<file path="src/rtl/debounce_inputs.sv">
// ============================================================================
//  Module   : debounce_inputs
//  Brief    : Two-flop synchroniser and per-channel stability debouncer for
//             buttons and switches, with one-cycle rise/fall button pulses.
//  Revision : 1.0
// ============================================================================
`default_nettype none

module debounce_inputs #(
    parameter int NB_BTN    = 4,
    parameter int NB_SW     = 4,
    parameter int NB_DEB    = 20,
    parameter int DEB_LIMIT = 1000000
) (
    input  logic              clock,
    input  logic              ck_rst,
    input  logic [NB_BTN-1:0] i_btn,
    input  logic [NB_SW-1:0]  i_sw,
    output logic [NB_BTN-1:0] o_btn,
    output logic [NB_BTN-1:0] o_btn_rise,
    output logic [NB_BTN-1:0] o_btn_fall,
    output logic [NB_SW-1:0]  o_sw
);

    localparam int                c_NB_CH = NB_BTN + NB_SW;
    localparam logic [NB_DEB-1:0] c_LAST  = NB_DEB'(DEB_LIMIT - 1);
    localparam logic [NB_DEB-1:0] c_ONE   = NB_DEB'(1);
    localparam logic              c_IMM   = (DEB_LIMIT == 1);

    typedef enum logic [0:0] {
        ST_STABLE  = 1'b0,
        ST_PENDING = 1'b1
    } state_t;

    logic [c_NB_CH-1:0] w_pin;
    logic [c_NB_CH-1:0] w_level;
    logic [NB_BTN-1:0]  w_rise;
    logic [NB_BTN-1:0]  w_fall;

    // Buttons occupy the low channel indices, switches the high ones.
    assign w_pin = {i_sw, i_btn};

    for (genvar g = 0; g < c_NB_CH; g++) begin : g_chan
        logic              r_s1;
        logic              r_s2;
        logic              r_level;
        logic [NB_DEB-1:0] r_cnt;
        state_t            r_state;
        logic              w_diff;
        logic              w_accept;

        assign w_diff   = (r_s2 != r_level);
        assign w_accept = w_diff &&
                          (((r_state == ST_PENDING) && (r_cnt == c_LAST)) ||
                           ((r_state == ST_STABLE) && c_IMM));

        always_ff @(posedge clock) begin
            if (ck_rst) begin
                r_s1    <= 1'b0;
                r_s2    <= 1'b0;
                r_level <= 1'b0;
                r_cnt   <= '0;
                r_state <= ST_STABLE;
            end else begin
                r_s1 <= w_pin[g];
                r_s2 <= r_s1;
                if (w_accept) begin
                    r_level <= r_s2;
                    r_cnt   <= '0;
                    r_state <= ST_STABLE;
                end else begin
                    case (r_state)
                        ST_STABLE: begin
                            if (w_diff) begin
                                r_cnt   <= c_ONE;
                                r_state <= ST_PENDING;
                            end
                        end
                        ST_PENDING: begin
                            // Any return to the held level restarts qualification.
                            if (!w_diff) begin
                                r_cnt   <= '0;
                                r_state <= ST_STABLE;
                            end else begin
                                r_cnt <= r_cnt + c_ONE;
                            end
                        end
                        default: begin
                            r_cnt   <= '0;
                            r_state <= ST_STABLE;
                        end
                    endcase
                end
            end
        end

        assign w_level[g] = r_level;

        if (g < NB_BTN) begin : g_pulse
            logic r_rise;
            logic r_fall;

            always_ff @(posedge clock) begin
                if (ck_rst) begin
                    r_rise <= 1'b0;
                    r_fall <= 1'b0;
                end else begin
                    r_rise <= w_accept &  r_s2;
                    r_fall <= w_accept & ~r_s2;
                end
            end

            assign w_rise[g] = r_rise;
            assign w_fall[g] = r_fall;
        end
    end

    assign o_btn      = w_level[NB_BTN-1:0];
    assign o_sw       = w_level[c_NB_CH-1:NB_BTN];
    assign o_btn_rise = w_rise;
    assign o_btn_fall = w_fall;

endmodule

`default_nettype wire
</file>
<file path="config.mk">
export PLATFORM = ihp-sg13g2
export DESIGN_NAME = debounce_inputs
export DESIGN_NICKNAME = d
export VERILOG_FILES = /design/src/rtl/debounce_inputs.sv
export SDC_FILE = /design/constraint.sdc
export NUM_CORES = 1
export LEC_CHECK = 0
export ABC_AREA = 1
export BUFFER_PORTS_ARGS = -buffer_cell sg13g2_buf_2
export CELL_PAD_IN_SITES_DETAIL_PLACEMENT = 0
export CELL_PAD_IN_SITES_GLOBAL_PLACEMENT = 1
export CORE_MARGIN = 22
export CORE_UTILIZATION = 44
export CTS_CLUSTER_SIZE = 6
export DETAILED_ROUTE_END_ITERATION = 7
export PLACE_DENSITY = 0.86
export SLEW_MARGIN = 20
export SYNTH_ARGS = -nofsm -noshare
export SYNTH_HDL_FRONTEND = slang
export SYNTH_SLANG_ARGS = --single-unit
export TNS_END_PERCENT = 50
</file>
<file path="constraint.sdc">
create_clock -name clock -period 1.5 [get_ports clock]
set_input_delay 0.075 -clock clock [delete_from_list [all_inputs] [get_ports clock]]
set_output_delay 0.075 -clock clock [all_outputs]
set_load 0.01 [all_outputs]
</file>
# Word level (Yosys, flattened, before mapping)
# Cells that the tools add are included.
[op_classes]
muxes = 32
addsub = 8
n_eq_ne = 24
n_reduce_logical = 24
n_bitwise = 20
[op_table]
columns = ["operator", "n"]
rows = [
  ["two-way mux 20 bit", 16],
  ["one-hot mux 20 bit (2 select lines)", 8],
  ["adder 20 x 1 -> 20 bit, second input constant", 8],
  ["== test 20 bit, second input constant", 8],
  ["logical AND 1 bit", 16],
  ["inequality test 2 bit, second input constant", 8],
  ["OR reduction 2 bit", 8],
  ["NOT 1 bit", 12],
  ["AND 1 bit", 8],
  ["two-way mux 1 bit", 8],
  ["inequality test 1 bit", 8],
]
[word_totals]
wordCells = 156
inputBits = 10
reg_bits = 200
output_inout_bits = 16

# Logic depth before layout (Yosys ltp)
# Gate-level depths: netlist (run 1).
[depth]
ltp_word = 4
ltp_mapped = 13
mapped_depth_nobuf = 11

# Least setup slack after synthesis (run 1)
# No wires, ideal clock.
[synth_path]
path_type = "reg-to-reg"
from = "register g_chan[1].r_cnt[0]"
to = "register g_chan[1].r_cnt[17]"
setup_ns = 0.126
path_buffers = 1
synth_period_minus_slack_ns = 1.676
setup_slack_ns = -0.176
arrival_ns = 1.550
stages_incl_launch_ff = 12
required_ns = 1.374
path_cell_list = "dfrbpq_1 > buf_8 > nand3_1 > nor3_2 > nand4_1 > nor3_2 > nand4_1 > nor3_2 > nand3_1 > nand2b_1 > nand3_1 > a21oi_1"
[synth_via]
elab_chain_cells = 4
elab_cells_between_ends = 7
classes_between = "add/sub (1); eq/ne (1); mux (2); reduce/logical (3)"
[synth_lines]
columns = ["element", "line", "rtl"]
rows = [
  ["start, declared", "47", "logic [NB_DEB-1:0] r_cnt;"],
  ["start signal, assigned", "75", "r_cnt <= c_ONE;"],
  ["start signal, assigned", "85", "r_cnt <= r_cnt + c_ONE;"],
  ["parallel branches: the longest is 4 deep, another holds adder 20 x 1 -> 20 bit", "--", ""],
]
# Parallel ways; which one is timed is not known.
# A chain may end at the register's enable or synchronous reset.

# Worst setup path after layout (run 1)
[layout_path]
from = "register g_chan[0].r_cnt[2]"
to = "register g_chan[0].r_cnt[18]"
[layout_via]
elab_chain_cells = 4
elab_cells_between_ends = 7
classes_between = "add/sub (1); eq/ne (1); mux (2); reduce/logical (3)"
[layout_lines]
columns = ["element", "line"]
rows = [
  ["start, declared", "47"],
  ["start signal, assigned", "75"],
  ["start signal, assigned", "85"],
  ["parallel branches: the longest is 4 deep, another holds adder 20 x 1 -> 20 bit", "--"],
]
# Parallel ways; which one is timed is not known.

==> results of run 1 <==
==> metrics by stage <==
stage	TNS (ps)	setup WS (ps)
floorplan	-3541	-176.2
global placement	-142.2	-34.06
detailed placement	-615.7	-47.58
CTS	-476.4	-53.29
global route	-7070	-265.3
finish	-940.4	-73.42
==> layer usage <==
metal   part of all wire  up-vias
Metal5                 0        -
Metal4             0.012        0
Metal3              0.44       87
Metal2              0.55     3985
Metal1                 -     5197
==> flip-flops by register name, indices dropped and copies added, names as in the netlist <==
register	cells
g_chan.g_pulse.r_rise	4
g_chan.r_s2	8
g_chan.g_pulse.r_fall	4
g_chan.r_state	8
g_chan.r_s1	8
g_chan.r_level	8
g_chan.r_cnt	160
==> report_power, final <==
group	switching (mW)	internal, mW	total (mW)
registers	0.0107	7.26	7.27
logic	0.198	0.0828	0.281
clock network	1.62	3.19	4.82
==> layout by cell type, fill, tap and decap left out <==
cell and count:
sg13g2_a21o_1 4, sg13g2_o21ai_1 27, sg13g2_buf_4 1, sg13g2_buf_1 170, sg13g2_and2_1 1, sg13g2_buf_16 16, sg13g2_a22oi_1 26, sg13g2_xor2_1 8
sg13g2_inv_2 10, sg13g2_nand2_2 15, sg13g2_nor2b_2 1, sg13g2_dfrbpq_2 7, sg13g2_dfrbpq_1 193, sg13g2_nor4_2 4, sg13g2_dlygate4sd3_1 9, sg13g2_buf_2 59
sg13g2_nor4_1 16, sg13g2_buf_8 33, sg13g2_nand4_1 44, sg13g2_a221oi_1 49, sg13g2_nand2_1 248, sg13g2_a21oi_2 4, sg13g2_inv_1 189, sg13g2_nor3_1 36
sg13g2_nor2b_1 25, sg13g2_nor3_2 27, sg13g2_nand3_1 80, sg13g2_nor2_1 116, sg13g2_a21oi_1 91, sg13g2_nand2b_1 35, sg13g2_tiehi 200, sg13g2_nor2_2 4
sg13g2_nand3b_1 1
==> cells by family (layout without fill, tap and decap cells) <==
logic type      after synthesis  count (layout)
other cells                   1             200
flops                       200             200
compound gates              201             201
simple gates                653             653
xor+xnor                      8               8
buf+inv                     274             487
==> worst max-delay path, stage by stage, from the launching register on <==
cell,delay (ps)
sg13g2_dfrbpq_2,190
sg13g2_nand3_1,130
sg13g2_nor3_2,110
sg13g2_nand4_1,170
sg13g2_nor3_2,120
sg13g2_nand4_1,150
sg13g2_nor3_2,150
sg13g2_buf_1,120
sg13g2_nand3_1,100
sg13g2_nand2_1,60
sg13g2_nand3_1,80
sg13g2_a21oi_1,80
==> final cells by class <==
type | count | share of cell area
flip-flops and latches | 200 | 0.4131
clock inverters | 8 | 0.001834
tie cells | 200 | 0.06112
inverters | 191 | 0.04454
multi-input cells | 862 | 0.3348
clock buffers | 50 | 0.06364
repair buffers | 238 | 0.08098
==> worst paths after layout <==
path	start	endpoint	slack, ps	cells after the start
worst max-delay path	g_chan[0].r_cnt[2]	g_chan[0].r_cnt[18]	-70	11
worst min-delay path	i_sw[1]	g_chan[5].r_s1	230	3
worst max register to register	g_chan[0].r_cnt[2]	g_chan[0].r_cnt[18]	-70	11
worst min register to register	g_chan[3].r_s1	g_chan[3].r_s2	260	1
==> what timing repair did <==
action / CTS / global route
hold buffers: 9 / 0
endpoints found under the hold margin: 9 / 0
endpoints found under the setup margin: 29 / 131
gates resized for setup: 6 / 63
setup buffers: 12 / 26
pin swaps: 17 / 38
==> impl_metrics.tcl, run 1 <==
set metrics [dict create \
    setup-violations-final 26 \
    grt_start_max_net_pins 17 \
    global_route.peak_usage_layer "Metal2" \
    drv.max_cap_violation_count 0 \
    grt_pass1_vias 9275 \
    number_of_routed_nets_with_antenna_violations 0 \
    yosys.cell_types.count 23 \
    setup.worst_path.class "reg2reg" \
    num_vias 9269 \
    yosysWarnings 1 \
    synth_seq_cells 200 \
    finClkSkew_ps 7.498 \
    post_synth.cell_area_avg_um2 14.37 \
    status "finished, violations left" \
    placementRows 55 \
    synth_cells 1337 \
    failing_checks "fanout limit, setup timing" \
    layout.cell_area.non_filler_um2 23750 \
    wl_metal2_um 16520 \
    place_congestion 0.4821 \
    instances_no_fill 1749 \
    ctsRootBufferMaster "sg13g2_buf_8" \
    areaGrowthSynthToFinish_pct 23.60 \
    yosys.cell_count.top_type "sg13g2_nand2_1" \
    mappedNetlistArea_um2 19210 \
    die_y_um 253.0 \
    drt_pre_antenna_iters 5 \
    fmax_ghz 0.6356 \
    clk_path_buf_depth 3 \
    hold_class "in2reg" \
    drv_fanout 1 \
    timing.critical_path.to_type "register" \
    regArea_um2 9810 \
    final_layout_size_suffix_gt1_frac 0.1035 \
    final_worst_path_period_share 1.049 \
    worst_setup_hold_path_clk_slew_ps 30 \
    worst-endpoint-required_ps 1750 \
    worst_ir_drop_vdd_v 0.03084 \
    htree_levels 5 \
    place.detailed.instances 1648 \
    drt-total-wl_um 29900 \
    dpl.hpwl_um 21670 \
    power.density_cell_area_nw_per_um2 520.7 \
    n_antenna_cell 0 \
    tritoncts_num_sinks 200 \
    layout.nets 1752 \
    synth.mux.area_fraction 0 \
    floorplan.io_pins 26 \
    clk_latency_ps 370 \
    first_iter_violations 370 \
    timing.critical_path.arrival_ps 1820 \
    gr-usage-metal2 0.1562 \
    synth_compound_area_frac 0.1119 \
    detail_route.vias_per_cell 5.300 \
    synth-simple-area-share 0.2833 \
    synth_top_cell_area_share 0.5099 \
    gr-usage-all-layers 0.06302 \
    global_route.usage.metal3 0.1017 \
    rsz0062_at_grt "yes" \
    synth.largest_area_cell "sg13g2_dfrbpq_1" \
    floorplan.initialDensity 0.4426 \
    max_slew_margin 0.8863 \
    grt_first_pass_wirelength_um 51160 \
    tritoncts "built" \
    postLayoutSetupSlackWorst_ps -73.42 \
    grt_antenna_before_repair 0 \
    die_area_um2 63990 \
    io_buffer_count 25 \
    hold_viol_final 0 \
    worst_setup_path_start_kind "register" \
    synth-xor-area-share 0.006044 \
    wl_metal3_um 13020 \
    tap_cells 0 \
    final.fill_count 2472 \
    slew_viol_final 0 \
    total_cts_buffers 49 \
    synth_common_cells "sg13g2_nand2_1, sg13g2_dfrbpq_1, sg13g2_inv_1" \
    post-layout-total-power_mw 12.37 \
    gr-usage-metal4 0 \
    metal4WireLength_um 360 \
    wl_cell_um 17.10 \
    floorplan.die.width_um 253.0 \
    main_flop_type_after_synthesis "sg13g2_dfrbpq_1" \
    synth_top_cells_by_area "sg13g2_dfrbpq_1, sg13g2_nand2_1, sg13g2_inv_1" \
    synth-seq-area-share 0.5099 \
    core_area_um2 43410 \
    multiInputGateArea_um2 7951 \
    gr-total-overflow 0 \
    timing_worst_slew_pin_value_ps 285.0 \
    layout.core_utilization 0.5471 \
    placed_area_um2 21540 \
    hold_ws_ps 227.5 \
    leakage_nw 1316 \
    final.min_clock_period_ps 1573 \
    drcViolationCount 0 \
    critical_path.max_fanout 4 \
    synth_comb_area_leader "simple AND/OR/NAND/NOR gates" \
]
Note: power is estimated with default switching activity, not from simulation.
==> run 2, diff against run 1 <==
--- a/config.mk
+++ b/config.mk
@@ -9,10 +9,10 @@
 export BUFFER_PORTS_ARGS = -buffer_cell sg13g2_buf_2
 export CELL_PAD_IN_SITES_DETAIL_PLACEMENT = 0
 export CELL_PAD_IN_SITES_GLOBAL_PLACEMENT = 1
-export CORE_MARGIN = 22
 export CORE_UTILIZATION = 44
 export CTS_CLUSTER_SIZE = 6
 export DETAILED_ROUTE_END_ITERATION = 7
+export MAX_ROUTING_LAYER = Metal4
 export PLACE_DENSITY = 0.86
 export SLEW_MARGIN = 20
 export SYNTH_ARGS = -nofsm -noshare
==> constraint.sdc (replaced) <==
create_clock -name clock -period 1.5 [get_ports clock]
set_input_delay 0.225 -clock clock [delete_from_list [all_inputs] [get_ports clock]]
set_output_delay 0.225 -clock clock [all_outputs]
set_load 0.01 [all_outputs]
==> run 2 against run 1 <==
  * Sequential power hardly changed
  * Sequential cell count unchanged
  * Design area is essentially flat
  * Clock power about the same
  * Power is 0.19% lower
  * Via count is essentially flat
  * Combinational power hardly changed
  * Register-to-register slack lost 80 ps
  * The flow still finishes with violations (fanout limit, setup timing)
==> impl_metrics.tcl, run 2 (synthesized netlist as in run 1, its figures left out) <==
set metrics [dict create \
    status "finished, violations left" \
    failing_checks "fanout limit, setup timing" \
    regArea_um2 9810 \
    placementRows 54 \
    finClkSkew_ps 21.71 \
    floorplan.die.width_um 244.0 \
    wl_cell_um 16.97 \
    hold_class "in2reg" \
    worstSetupStartpoint "g_chan[3].r_cnt[2]" \
    clk_path_buf_depth 3 \
    power.share.clock 0.388 \
    rsz0062_at_grt "yes" \
    timing.critical_path.to_type "register" \
    gr-usage-all-layers 0.09304 \
    worst_r2r_endpoint "g_chan[3].r_cnt[19]" \
    slew_viol_final 0 \
    timing.critical_path.arrival_ps 1920 \
    die_y_um 244.0 \
    leakage_nw 1269 \
    tritoncts_num_sinks 200 \
    hold_viol_final 0 \
    drt_pre_antenna_iters 4 \
    place_congestion 0.5637 \
    dpl.hpwl_um 21660 \
    total_cts_buffers 49 \
    grt_first_pass_wirelength_um 50640 \
    worst_setup_hold_path_clk_slew_ps 30 \
    n_antenna_cell 0 \
    netSwitchingFraction 0.1470 \
    worst_setup_path_start_kind "register" \
    final_cell_mix "sg13g2_nand2_1, sg13g2_tiehi, sg13g2_dfrbpq_1" \
    power.sequential.fraction 0.589 \
    worst-endpoint-required_ps 1770 \
    max_slew_margin 0.8687 \
    grt_start_max_net_pins 17 \
    final_worst_path_period_share 1.103 \
    drv_fanout 1 \
    registers.top_by_ff_count "g_chan.r_cnt" \
    clk_latency_ps 390 \
    cp-endpoint "g_chan[3].r_cnt[19]" \
    setup.worst_path.class "reg2reg" \
    layout.core_utilization 0.5580 \
    floorplan.io_pins 26 \
    internal_portion_of_total_power_mw 10.53 \
    ctsRootBufferMaster "sg13g2_buf_8" \
    final.fill_count 2372 \
    drv.max_cap_violation_count 0 \
    mostFrequentLayoutCell "sg13g2_nand2_1" \
    timing_worst_slew_pin_value_ps 329.2 \
    num_vias 9278 \
    gr-total-overflow 0 \
    core_area_um2 42520 \
    r2r_setup_slack_ps -150 \
    worst_ir_drop_vdd_v 0.02686 \
    areaGrowthSynthToFinish_pct 23.49 \
    critical_path.max_fanout 6 \
    tritoncts "built" \
    power.combinational.fraction 0.023 \
    grt_pass1_vias 9480 \
    detail_route.vias_per_cell 5.305 \
    post-layout-total-power_mw 12.34 \
    layout.nets 1753 \
    largest_reg_flops 160 \
    grt_antenna_before_repair 0 \
    final.min_clock_period_ps 1655 \
    r2r_cells 11 \
    final_layout_size_suffix_gt1_frac 0.09605 \
    number_of_routed_nets_with_antenna_violations 0 \
    die_area_um2 59520 \
    drcViolationCount 0 \
    htree_levels 5 \
    drt-total-wl_um 29690 \
    first_iter_violations 420 \
    io_buffer_count 25 \
    tap_cells 0 \
    switching_power_mw 1.815 \
    setup-violations-final 25 \
    floorplan.initialDensity 0.4519 \
    postLayoutSetupSlackWorst_ps -154.9 \
    fmax_ghz 0.6043 \
    power.density_cell_area_nw_per_um2 520.2 \
    timing.rr.start "g_chan[3].r_cnt[2]" \
    multiInputGateArea_um2 7942 \
]
==> run 2: cell types whose count changed in the layout (fill, tap and decap cells not counted), moves of 3 or more <==
| cell | delta |
|---|---|
| sg13g2_buf_2 | -11 |
| sg13g2_nor2_1 | -3 |
| sg13g2_inv_2 | -3 |
| sg13g2_inv_1 | +3 |
| sg13g2_buf_1 | +10 |
| sg13g2_a21oi_1 | +3 |
| sg13g2_nor2_2 | +3 |
| sg13g2_a21oi_2 | -3 |
==> run 2: what timing repair did <==
| action | in CTS | in global routing |
|---|---|---|
| pin swaps | 11 | 43 |
| endpoints found under the hold margin | 8 | 0 |
| setup buffers | 10 | 33 |
| gates resized for setup | 5 | 54 |
| hold buffers | 8 | 0 |
| endpoints found under the setup margin | 38 | 130 |
==> run 2: worst min path at each step <==
| stage | startpoint | endpoint | slack, ps | cells past startpoint |
|---|---|---|---|---|
| 2_1_floorplan | g_chan[0].r_s1 | g_chan[0].r_s2 | 250 | 1 |
| 3_3_place_gp | g_chan[2].r_s1 | g_chan[2].r_s2 | 250 | 1 |
| 3_5_place_dp | g_chan[7].r_s1 | g_chan[7].r_s2 | 250 | 1 |
| 4_1_cts | ck_rst | g_chan[1].r_s2 | 170 | 3 |
| 5_1_grt | ck_rst | g_chan[1].r_s2 | 180 | 3 |
| 6_report | ck_rst | g_chan[1].r_s2 | 190 | 3 |
==> run 2: power by group through the flow <==
stage	Clock [mW]	Combinational (mW)	Sequential [mW]
6_report	4.79	0.283	7.27
5_1_grt	5.15	0.327	7.26
4_1_cts	4.91	0.271	7.27
3_5_place_dp	0	0.257	7.33
3_3_place_gp	0	0.256	7.33
2_1_floorplan	0	0.182	7.33
==> run 2: stage by stage <==
step	setup slack (ps)	cell area (um2)	TNS (ps)	hold slack (ps)	instances
6_report	-154.9	23730	-1282	194.5	1749
5_1_grt	-291.9	23730	-7311	175.6	1749
4_1_cts	-77.19	23340	-575.2	171.8	1722
3_5_place_dp	-71.96	21550	-842.4	249.4	1647
3_3_place_gp	-40.08	21550	-159.7	247.6	1647
2_1_floorplan	-176.2	20720	-3541	246.4	1536
==> run 2: layout make-up <==
| cell class | count | share of cell area |
|---|---|---|
| Sequential cell | 200 | 0.4134 |
| Inverter | 191 | 0.04435 |
| Clock inverter | 8 | 0.001835 |
| Tie cell | 200 | 0.06117 |
| Multi-Input combinational cell | 862 | 0.3347 |
| Timing Repair Buffer | 239 | 0.08113 |
| Clock buffer | 49 | 0.06339 |
==> run 2: critical path: stages (launching register included) <==
cell and delay, ps:
sg13g2_dfrbpq_1 180, sg13g2_nand3_1 130, sg13g2_nor3_2 120, sg13g2_nand4_1 170
sg13g2_nor3_2 150, sg13g2_nand4_1 180, sg13g2_nor3_2 190, sg13g2_buf_1 120
sg13g2_nand4_1 80, sg13g2_nor3_1 100, sg13g2_nor2_1 60, sg13g2_nor2_1 60
==> run 2: routing by layer <==
| layer | track usage | wire, um | vias to the layer above |
|---|---|---|---|
| Metal5 | - | 0 | - |
| Metal4 | 0.0001462 | 582 | 0 |
| Metal3 | 0.1103 | 12790 | 118 |
| Metal2 | 0.1642 | 16320 | 3953 |
| Metal1 | - | - | 5207 |
